`config.mk`:
```
export PLATFORM = ihp-sg13g2
export DESIGN_NAME = mem_arbiter
export DESIGN_NICKNAME = d
export VERILOG_FILES = /design/src/rtl/mem_arbiter.sv
export SDC_FILE = /design/constraint.sdc
export NUM_CORES = 1
export LEC_CHECK = 0
export BUFFER_PORTS_ARGS = -buffer_cell sg13g2_buf_2
export CORE_AREA = 24 24 108 152
export DETAILED_ROUTE_END_ITERATION = 16
export DIE_AREA = 0 0 132 176
export MAX_ROUTING_LAYER = Metal4
export PLACE_DENSITY = 0.85
export SYNTH_ARGS = -nofsm -noshare
export SYNTH_HDL_FRONTEND = slang
export SYNTH_SLANG_ARGS = --single-unit
```
`constraint.sdc`:
```
create_clock -name clk -period 2.85 [get_ports clk]
set_input_delay 0.285 -clock clk [delete_from_list [all_inputs] [get_ports clk]]
set_output_delay 0.285 -clock clk [all_outputs]
set_load 0.03 [all_outputs]
```
`src/rtl/mem_arbiter.sv`:
```
// Round-robin arbiter sharing one burst memory port between I-cache refills
// and D-cache refills/writebacks; sequences command, write and read phases.
module mem_arbiter #(
  parameter int BEATS  = 4,
  parameter int DATA_W = 32,
  parameter int ADDR_W = 32
) (
  input  logic              clk,
  input  logic              rst,

  input  logic              i_req_valid,
  output logic              i_req_ready,
  input  logic [ADDR_W-1:0] i_req_addr,
  output logic              i_resp_valid,
  output logic              i_resp_last,
  output logic [DATA_W-1:0] i_resp_data,

  input  logic              d_req_valid,
  output logic              d_req_ready,
  input  logic              d_req_rnw,
  input  logic [ADDR_W-1:0] d_req_addr,
  input  logic [DATA_W-1:0] d_wdata,
  output logic              d_wdata_ready,
  output logic              d_resp_valid,
  output logic              d_resp_last,
  output logic [DATA_W-1:0] d_resp_data,

  output logic              mem_cmd_valid,
  input  logic              mem_cmd_ready,
  output logic              mem_cmd_rnw,
  output logic [ADDR_W-1:0] mem_cmd_addr,
  output logic              mem_wdata_valid,
  input  logic              mem_wdata_ready,
  output logic [DATA_W-1:0] mem_wdata,
  input  logic              mem_rdata_valid,
  input  logic [DATA_W-1:0] mem_rdata
);

  localparam int CNT_W = $clog2(BEATS);
  localparam int OFF_W = $clog2(BEATS * DATA_W / 8);
  localparam logic [ADDR_W-1:0] ALIGN_MASK = ~((ADDR_W'(1) << OFF_W) - ADDR_W'(1));
  localparam logic [CNT_W-1:0]  LAST_CNT   = CNT_W'(BEATS - 1);

  typedef enum logic [1:0] {
    IDLE  = 2'd0,
    CMD   = 2'd1,
    WDATA = 2'd2,
    RDATA = 2'd3
  } state_t;

  // owner / last_grant encoding: 0 = I side, 1 = D side
  state_t            state_q, state_d;
  logic              owner_q, owner_d;
  logic              last_grant_q, last_grant_d;
  logic              rnw_q, rnw_d;
  logic [ADDR_W-1:0] addr_q, addr_d;
  logic [CNT_W-1:0]  cnt_q, cnt_d;
  logic              cmd_valid_q, cmd_valid_d;
  logic              wvalid_q, wvalid_d;

  logic idle_ok;
  logic grant_d_side;
  logic last_beat;
  logic w_hs;
  logic r_beat;

  // No acceptance while reset is held, so nothing is acknowledged that is then lost.
  assign idle_ok      = (state_q == IDLE) && !rst;
  assign grant_d_side = d_req_valid && (!i_req_valid || !last_grant_q);
  assign i_req_ready  = idle_ok && i_req_valid && !grant_d_side;
  assign d_req_ready  = idle_ok && grant_d_side;

  assign last_beat = (cnt_q == LAST_CNT);
  assign w_hs      = wvalid_q && mem_wdata_ready;
  assign r_beat    = (state_q == RDATA) && mem_rdata_valid;

  assign mem_cmd_valid   = cmd_valid_q;
  assign mem_cmd_rnw     = rnw_q;
  assign mem_cmd_addr    = addr_q;
  assign mem_wdata_valid = wvalid_q;
  assign mem_wdata       = wvalid_q ? d_wdata : '0;
  assign d_wdata_ready   = w_hs;

  // Read beats pass straight through; there is no response backpressure.
  assign i_resp_valid = r_beat && !owner_q;
  assign d_resp_valid = r_beat && owner_q;
  assign i_resp_last  = i_resp_valid && last_beat;
  assign d_resp_last  = d_resp_valid && last_beat;
  assign i_resp_data  = mem_rdata;
  assign d_resp_data  = mem_rdata;

  always_comb begin
    state_d      = state_q;
    owner_d      = owner_q;
    last_grant_d = last_grant_q;
    rnw_d        = rnw_q;
    addr_d       = addr_q;
    cnt_d        = cnt_q;
    cmd_valid_d  = cmd_valid_q;
    wvalid_d     = wvalid_q;

    case (state_q)
      IDLE: begin
        if (i_req_ready || d_req_ready) begin
          owner_d      = d_req_ready;
          last_grant_d = d_req_ready;
          rnw_d        = d_req_ready ? d_req_rnw : 1'b1;
          addr_d       = (d_req_ready ? d_req_addr : i_req_addr) & ALIGN_MASK;
          cmd_valid_d  = 1'b1;
          state_d      = CMD;
        end
      end
      CMD: begin
        if (mem_cmd_ready) begin
          cmd_valid_d = 1'b0;
          cnt_d       = '0;
          if (rnw_q) begin
            state_d = RDATA;
          end else begin
            state_d  = WDATA;
            wvalid_d = 1'b1;
          end
        end
      end
      WDATA: begin
        if (w_hs) begin
          cnt_d = cnt_q + CNT_W'(1);
          if (last_beat) begin
            wvalid_d = 1'b0;
            state_d  = IDLE;
          end
        end
      end
      RDATA: begin
        if (r_beat) begin
          cnt_d = cnt_q + CNT_W'(1);
          if (last_beat) begin
            state_d = IDLE;
          end
        end
      end
      default: state_d = IDLE;
    endcase
  end

  always_ff @(posedge clk or posedge rst) begin
    if (rst) begin
      state_q      <= IDLE;
      owner_q      <= 1'b0;
      last_grant_q <= 1'b0;
      rnw_q        <= 1'b0;
      addr_q       <= '0;
      cnt_q        <= '0;
      cmd_valid_q  <= 1'b0;
      wvalid_q     <= 1'b0;
    end else begin
      state_q      <= state_d;
      owner_q      <= owner_d;
      last_grant_q <= last_grant_d;
      rnw_q        <= rnw_d;
      addr_q       <= addr_d;
      cnt_q        <= cnt_d;
      cmd_valid_q  <= cmd_valid_d;
      wvalid_q     <= wvalid_d;
    end
  end

endmodule

```
==> results_dict.tcl, run 1 <==
set metrics [dict create \
    status "complete, no violations" \
    leakage_nw 353 \
    path_class "flop to flop" \
    cts_made_buffers 9 \
    final_max_slew_viol_count 0 \
    cts_buffer_depth 2 \
    drt_iter0_markers 141 \
    cp.required_ns 2.95 \
    setup-tns-final_ns 0 \
    whs_path_depth 3 \
    synthFlopType "dfrbpq_1" \
    ys_seq_area_share_pct 42.6 \
    grt_pass1_vias 2380 \
    r2r_slack_ns 1.38 \
    worstPathArrival_ns 1.58 \
    worstReg2RegEnd "mem_cmd_addr[27]" \
    yosys_register_bits 36 \
    antenna_found_initial 0 \
    synth_common_cells "buf_1 (78), dfrbpq_1 (36), inv_1 (36)" \
    worst_pin_slew_ns 0.374 \
    dp_hpwl_um 11400 \
    via_per_inst 5.26 \
    placeableCoreArea_mm2 0.0105 \
    setup_viol 0 \
    holdWs_ns 0.225 \
    layout_min_cycle_time_ns 1.47 \
    rsz0062_at_grt "false" \
    power_mw 2.12 \
    hold_path_startpoint "i_req_addr[17]" \
    ys_types 23 \
    fill_cells 639 \
    clk_pin_slew_worst_paths_ns 0.04 \
    r2r_start "state_q[0]" \
    avgSynthCellArea_um2 12.8 \
    finalNetCount 580 \
    multi_input_area_mm2 0.00151 \
    hold_viol 0 \
    dieArea_mm2 0.0232 \
    dieWidth_um 132 \
    die_h_um 176 \
    hold_path_end "mem_cmd_addr[17]" \
    synth_top_area_cell "dfrbpq_1" \
    antenna_left 0 \
    dr.pass1.iters 4 \
    ff_latch_area_mm2 0.00176 \
    cts_setup_buffers 0 \
    synth_area_leaders "dfrbpq_1 (43%), buf_1 (14%), a22oi_1 (8.1%)" \
    relSlewSlack_pct 85.1 \
    drv_cap 0 \
    ctsHoldBuffers 0 \
    yosys_warnings 1 \
    overflow 0 \
    synth.most_common_cell "buf_1" \
    nWellTaps 0 \
    synthCells 324 \
    cp_max_fo 8 \
    grt_pass1_wl_um 18200 \
    gp_congestion 0.781 \
    start_util_pct 39.5 \
    fin_crit_sh_pct 51.6 \
    critPathLaunchType "flop" \
    grt.total_usage_pct 10.3 \
    final_util_pct 51.0 \
    maxClockFrequency_mhz 680 \
    cts_tree "built" \
    diodes 0 \
    post_cts_resized 0 \
    end_kind "flop" \
    grt_max_degree 9 \
    h-tree-depth 3 \
    wl_per_cell_um 29.2 \
    netlist_area_mm2 0.00414 \
    cts-root-buf "buf_4" \
    area_delta_synth_final_pct 29.1 \
    wl_um 13000 \
    power_density_mw_per_mm2 396 \
    port_buffers 165 \
    holdCritPathClass "primary input to flop" \
    via_count 2344 \
    drive_gt1_share_pct 39.2 \
    synth_top_cell_area_share_pct 42.6 \
    drv_fanout 0 \
    vdd_drop_max_v 0.00340 \
    numClockSinks 36 \
    r2r_cells 8 \
    rows 33 \
    finalClockSkew_ns 0.00287 \
    clk_latency_ns 0.23 \
    drc 0 \
    pin_count 274 \
]
cell families (layout without fill, tap and decap cells):
family	count (synthesis)	in the layout	synth area share, %
buffers and inverters	123	242	20.9
AOI/OAI and AO/OA	70	70	16.8
xor gates and xnor gates	1	1	0.350
muxes	1	1	0.438
other	1	4	0.175
and+or+nand+nor	92	92	18.7
DFF	36	36	42.6
critical path: stages (launching register included):
cell and delay [ns]:
dfrbpq_1 0.20, nor3_2 0.17, nand3_1 0.18, buf_1 0.19, buf_1 0.15, buf_1 0.16, buf_1 0.17, nand2_1 0.07
a22oi_1 0.06
sequential cells by signal, indices dropped and copies added, names as in the netlist:
signal and count:
mem_cmd_addr 28, mem_wdata_valid 1, cnt_q 2, state_q 2, mem_cmd_valid 1, mem_cmd_rnw 1
last_grant_q 1
per-layer routing:
layer   track usage [%]  vias up  routed length (um)
Metal1                -     1246                   -
Metal2             17.5     1023                6330
Metal3             11.9       75                6170
Metal4             1.09        0                 532
Metal5                -        -                   0
layout make-up:
type                    instances  share of cell area, %
repair buffers                193                   31.8
multi-input cells             164                   28.2
inverters                      36                   3.66
flip-flops and latches         36                   33.0
clock inverters                 4                  0.407
clock buffers                   9                   2.44
tie cells                       4                  0.543
power by group:
group / total (mW) / switching (mW) / internal (mW)
logic: 0.827 / 0.520 / 0.307
clock network: 0.237 / 0.117 / 0.120
registers: 1.05 / 0.0819 / 0.969
placed cells by master, fill, tap and decap left out:
master,synthesis,routed
inv_1,36,40
a21o_1,2,2
nor2b_1,2,2
mux2_1,1,1
nor3_2,1,1
nor3_1,3,3
buf_4,4,9
nand4_1,2,2
buf_2,5,165
xnor2_1,1,1
nand3b_1,1,1
and2_1,34,34
nand3_1,7,7
tielo,1,4
or2_1,1,1
nand2b_1,1,1
dfrbpq_1,36,36
a21oi_1,33,33
a22oi_1,31,31
nand2_1,35,35
buf_1,78,28
o21ai_1,4,4
nor2_1,5,5
worst max path at each step:
stage / depth (start not counted) / slack (ns) / endpoint / from
final: 8 / 1.38 / mem_cmd_addr[27] / state_q[0]
after global routing: 8 / 1.16 / mem_cmd_addr[26] / state_q[0]
after CTS: 8 / 1.34 / mem_cmd_addr[23] / state_q[0]
after detailed placement: 9 / 1.20 / mem_cmd_addr[23] / rst
after global placement: 9 / 1.23 / mem_cmd_addr[30] / rst
after floorplan: 3 / 1.69 / d_resp_last / state_q[1]
through the flow:
step | cell area [um2] | setup slack [ns] | cells
finish | 5350 | 1.38 | 446
global route | 5350 | 1.16 | 446
CTS | 5350 | 1.34 | 446
detailed placement | 5200 | 1.20 | 433
global placement | 5200 | 1.23 | 433
floorplan | 4170 | 1.69 | 327
Note: power is estimated with default switching activity, not from simulation.
==> run 2, diff against run 1 <==
Settings changed: CORE_AREA 24 24 108 152 to 24 24 116 164, DIE_AREA 0 0 132 176 to 0 0 140 188, PLACE_DENSITY 0.85 to 0.75.
Clock period 2.85 ns to 1.3 ns, I/O delays scaled along.
==> results_dict.tcl, run 2 (same netlist as run 1, synthesis figures left out) <==
set metrics [dict create \
    via_count 2447 \
    drv_cap 0 \
    numClockSinks 36 \
    holdCritPathClass "primary input to flop" \
    final_util_pct 44.4 \
    hold_path_end "mem_cmd_addr[18]" \
    drc 0 \
    antenna_found_initial 0 \
    wl_um 13200 \
    clk_pin_slew_worst_paths_ns 0.04 \
    fin_crit_sh_pct 91.6 \
    worst_path_largest_cell_delay_ns 0.23 \
    r2r_start "state_q[1]" \
    rsz0062_at_grt "false" \
    relSlewSlack_pct 90.6 \
    grt_max_degree 9 \
    start_util_pct 33.2 \
    cts-root-buf "buf_4" \
    dr.pass1.iters 4 \
    via_per_inst 5.25 \
    stdcell_area_mm2 0.00554 \
    rows 36 \
    drt_iter0_markers 124 \
    layout_min_cycle_time_ns 1.19 \
    maxClockFrequency_mhz 840 \
    cp.required_ns 1.40 \
    placed_cell_area_mm2 0.00537 \
    power_mw 4.71 \
    hold_viol 0 \
    dieArea_mm2 0.0263 \
    finalNetCount 600 \
    final_max_slew_viol_count 0 \
    overflow 0 \
    final_common_cell "buf_2" \
    cp_slowest_cell "dfrbpq_1" \
    h-tree-depth 3 \
    mostFrequentLayoutCells "buf_2 (171), inv_1 (39), buf_1 (38), dfrbpq_1 (36), nand2_1 (35)" \
    diodes 0 \
    gp_congestion 0.793 \
    clk_latency_ns 0.23 \
    placeableCoreArea_mm2 0.0125 \
    grt_pass1_wl_um 18600 \
    port_buffers 165 \
    cts_tree "built" \
    cts_buffer_depth 2 \
    cp_max_fo 8 \
    worstReg2RegEnd "mem_cmd_addr[30]" \
    antenna_left 0 \
    vdd_drop_max_v 0.0158 \
    crit_path_cell_trace "nor3_2 -> buf_2 -> o21ai_1 -> buf_4 -> buf_2 -> buf_1 -> buf_1 -> a21oi_1 -> a22oi_1" \
    drive_gt1_share_pct 39.9 \
    r2r_slack_ns 0.11 \
    finalClockSkew_ns 0.00533 \
    worstPathArrival_ns 1.29 \
    power_density_mw_per_mm2 849 \
    dp_hpwl_um 11300 \
    r2r_cells 9 \
    wl_per_cell_um 28.3 \
    critPathBufInv 5 \
    cp_top_family "buffers and inverters" \
    drv_fanout 0 \
    status "complete, no violations" \
    path_class "flop to flop" \
    area_delta_synth_final_pct 33.8 \
    leakage_nw 468 \
    setup-tns-final_ns 0 \
    largest_register_ffs 28 \
    hold_path_startpoint "i_req_addr[18]" \
    ctsHoldBuffers 0 \
    worst_pin_slew_ns 0.236 \
    dieWidth_um 140 \
    setup_viol 0 \
    end_kind "flop" \
    pin_count 274 \
    die_h_um 188 \
    critPathLaunchType "flop" \
    grt.total_usage_pct 9.15 \
    nWellTaps 0 \
    cts_made_buffers 9 \
    whs_path_depth 3 \
    grt_pass1_vias 2384 \
]
[run 2: report_power, final]
| group | switching [mW] | internal [mW] | total (mW) |
|---|---|---|---|
| logic | 1.15 | 0.716 | 1.86 |
| clock network | 0.265 | 0.263 | 0.529 |
| registers | 0.193 | 2.13 | 2.32 |
[run 2: stage by stage]
stage	hold WS [ns]	setup WS [ns]	cells
4_1_cts	0.0562	0.0426	466
5_1_grt	0.0426	0.0158	466
2_1_floorplan	0.229	0.295	327
6_report	0.0715	0.110	466
3_3_place_gp	0.260	0.162	450
3_5_place_dp	0.260	0.120	452
[run 2: worst register-to-register path: cells and delay by family (launching register included)]
kind | cells | stage delay (ns)
AO/OA/AOI/OAI | 3 | 0.18
buffers and inverters | 5 | 0.55
flip-flops | 1 | 0.23
AND/OR/NAND/NOR | 1 | 0.11
[run 2: worst max-delay path by stage]
stage                     slack [ns]          endpoint  depth (start not counted)       start
final                           0.11  mem_cmd_addr[30]                          9  state_q[1]
after global routing            0.02       d_req_ready                          5  state_q[1]
after CTS                       0.04       d_req_ready                          5  state_q[1]
after detailed placement        0.12  mem_cmd_addr[18]                          7  state_q[1]
after global placement          0.16  mem_cmd_addr[14]                          7  state_q[1]
after floorplan                 0.30       d_resp_last                          3  state_q[1]
[run 2: metal layers]
metal / wire [um] / vias up / track usage, %
Metal4: 449 / 0 / 0.466
Metal2: 6670 / 1068 / 16.5
Metal1: - / 1283 / -
Metal5: 0 / - / -
Metal3: 6060 / 96 / 10.2
[run 2: cell type report]
type	instances	area [um2]
Tie cell	4	29.0
Timing Repair Buffer	213	1890
Multi-Input combinational cell	164	1510
Sequential cell	36	1760
Clock buffer	9	131
Fill cell	797	6930
Inverter	36	198
Clock inverter	4	21.8
[run 2: what timing repair did]
action                     4_1_cts  5_1_grt
gates resized for setup          1        4
setup endpoints to repair        1       10
pin swaps                        1        1
setup buffers                    1        0
==> run 3, diff against run 2 <==
Settings changed: CORE_AREA 24 24 116 164 to 24 24 131 144, DIE_AREA 0 0 140 188 to 0 0 155 168, PLACE_DENSITY 0.75 to 0.76.
==> results_dict.tcl, run 3 (same netlist as run 1, synthesis figures left out) <==
set metrics [dict create \
    port_buffers 165 \
    largest_register_ffs 28 \
    dieArea_mm2 0.0260 \
    power_mw 4.65 \
    vdd_drop_max_v 0.0173 \
    setup-tns-final_ns 0 \
    dr.pass1.iters 4 \
    worstPathArrival_ns 1.06 \
    rows 31 \
    fin_crit_sh_pct 91.5 \
    worst_path_largest_cell_delay_ns 0.23 \
    placeableCoreArea_mm2 0.0125 \
    wl_um 13100 \
    ctsHoldBuffers 0 \
    start_util_pct 33.2 \
    timing.critical_path.from "state_q[1]" \
    final_common_cell "buf_2" \
    cts_tree "built" \
    rsz0062_at_grt "false" \
    holdCritPathClass "primary input to flop" \
    h-tree-depth 3 \
    maxClockFrequency_mhz 841 \
    critPathLaunchType "flop" \
    finalClockSkew_ns 0.00433 \
    dp_hpwl_um 11300 \
    cp_max_fo 8 \
    drv_fanout 0 \
    setup_ws_ns 0.111 \
    grt.total_usage_pct 9.04 \
    relSlewSlack_pct 91.2 \
    pin_count 274 \
    cts_buffer_depth 2 \
    cts-root-buf "buf_4" \
    dieWidth_um 155 \
    nWellTaps 0 \
    drv_cap 0 \
    setup_viol 0 \
    dpl_worst_slack_ns 0.0605 \
    clk_latency_ns 0.22 \
    via_per_inst 5.11 \
    drt_iter0_markers 81 \
    cp_slowest_cell "dfrbpq_1" \
    final_max_slew_viol_count 0 \
    path_class "flop to primary output" \
    hold_path_startpoint "i_req_addr[24]" \
    wl_per_cell_um 28.7 \
    grt_pass1_wl_um 18300 \
    clk_pin_slew_worst_paths_ns 0.04 \
    power_density_mw_per_mm2 851 \
    drive_gt1_share_pct 39.7 \
    status "complete, no violations" \
    crit_path_cell_trace "nor3_2 -> nand3_1 -> inv_2 -> buf_4 -> buf_2" \
    via_count 2341 \
    diodes 0 \
    grt_pass1_vias 2469 \
    finalNetCount 592 \
    gp_congestion 0.836 \
    overflow 0 \
    mostFrequentLayoutCells "buf_2 (169), inv_1 (39), dfrbpq_1 (36), nand2_1 (35)" \
    layout_min_cycle_time_ns 1.19 \
    grt_max_degree 9 \
    antenna_left 0 \
    antenna_found_initial 0 \
    end_kind "primary output" \
    cp.required_ns 1.17 \
    cts_made_buffers 9 \
    hold_viol 0 \
    die_h_um 168 \
    worst_pin_slew_ns 0.222 \
    drc 0 \
    area_delta_synth_final_pct 32.0 \
    r2r_slack_ns 0.14 \
    leakage_nw 464 \
    numClockSinks 36 \
    r2r_start "state_q[1]" \
]
## run 3: cell types whose count changed in the layout (fill, tap and decap cells not counted), sizes merged
cell | before | now
buf | 222 | 214
## run 3: area by class of cell
class	count	area, um2
Clock inverter	4	21.8
Multi-Input combinational cell	164	1510
Sequential cell	36	1760
Timing Repair Buffer	205	1820
Clock buffer	9	131
Fill cell	823	7020
Tie cell	4	29.0
Inverter	36	198
## run 3: repair_timing
action	4_1_cts	5_1_grt
pin swaps	1	1
setup endpoints to repair	1	3
setup buffers	1	5
resized for setup	2	3
## run 3: final timing paths
check / endpoint / cells past startpoint
setup / recovery: d_req_ready / 5
hold / removal: mem_cmd_addr[24] / 3
setup reg to reg: mem_cmd_addr[22] / 7
hold reg to reg: mem_cmd_valid / 2
max in group asynchronous: mem_cmd_addr[5] / 4
min in group asynchronous: last_grant_q / 2
## run 3: through the flow
| step | hold WS (ns) | std cells | instance area [um2] | util (%) |
|---|---|---|---|---|
| finish | 0.0705 | 458 | 5470 | 43.8 |
| global route | 0.0477 | 458 | 5470 | 43.8 |
| CTS | 0.0585 | 453 | 5420 | 43.4 |
| detailed placement | 0.260 | 439 | 5260 | 42.1 |
| global placement | 0.260 | 439 | 5260 | 42.1 |
| floorplan | 0.229 | 327 | 4170 | - |
## run 3: critical path: cells and delay by family (launching register included)
kind,cells,cell delay (ns)
simple gates,2,0.24
buf+inv,3,0.36
flops,1,0.23
## run 3: routing by layer
metal   vias up  GRT usage [%]  wire [um]
Metal5        -              -          0
Metal4        0         0.0869        128
Metal3       25           12.2       6930
Metal2     1046           13.9       6070
Metal1     1270              -          -
## run 3: power by group
part / switching [mW] / internal [mW] / total [mW]
clock: 0.253 / 0.262 / 0.516
sequential: 0.189 / 2.13 / 2.31
combinational: 1.13 / 0.690 / 1.82
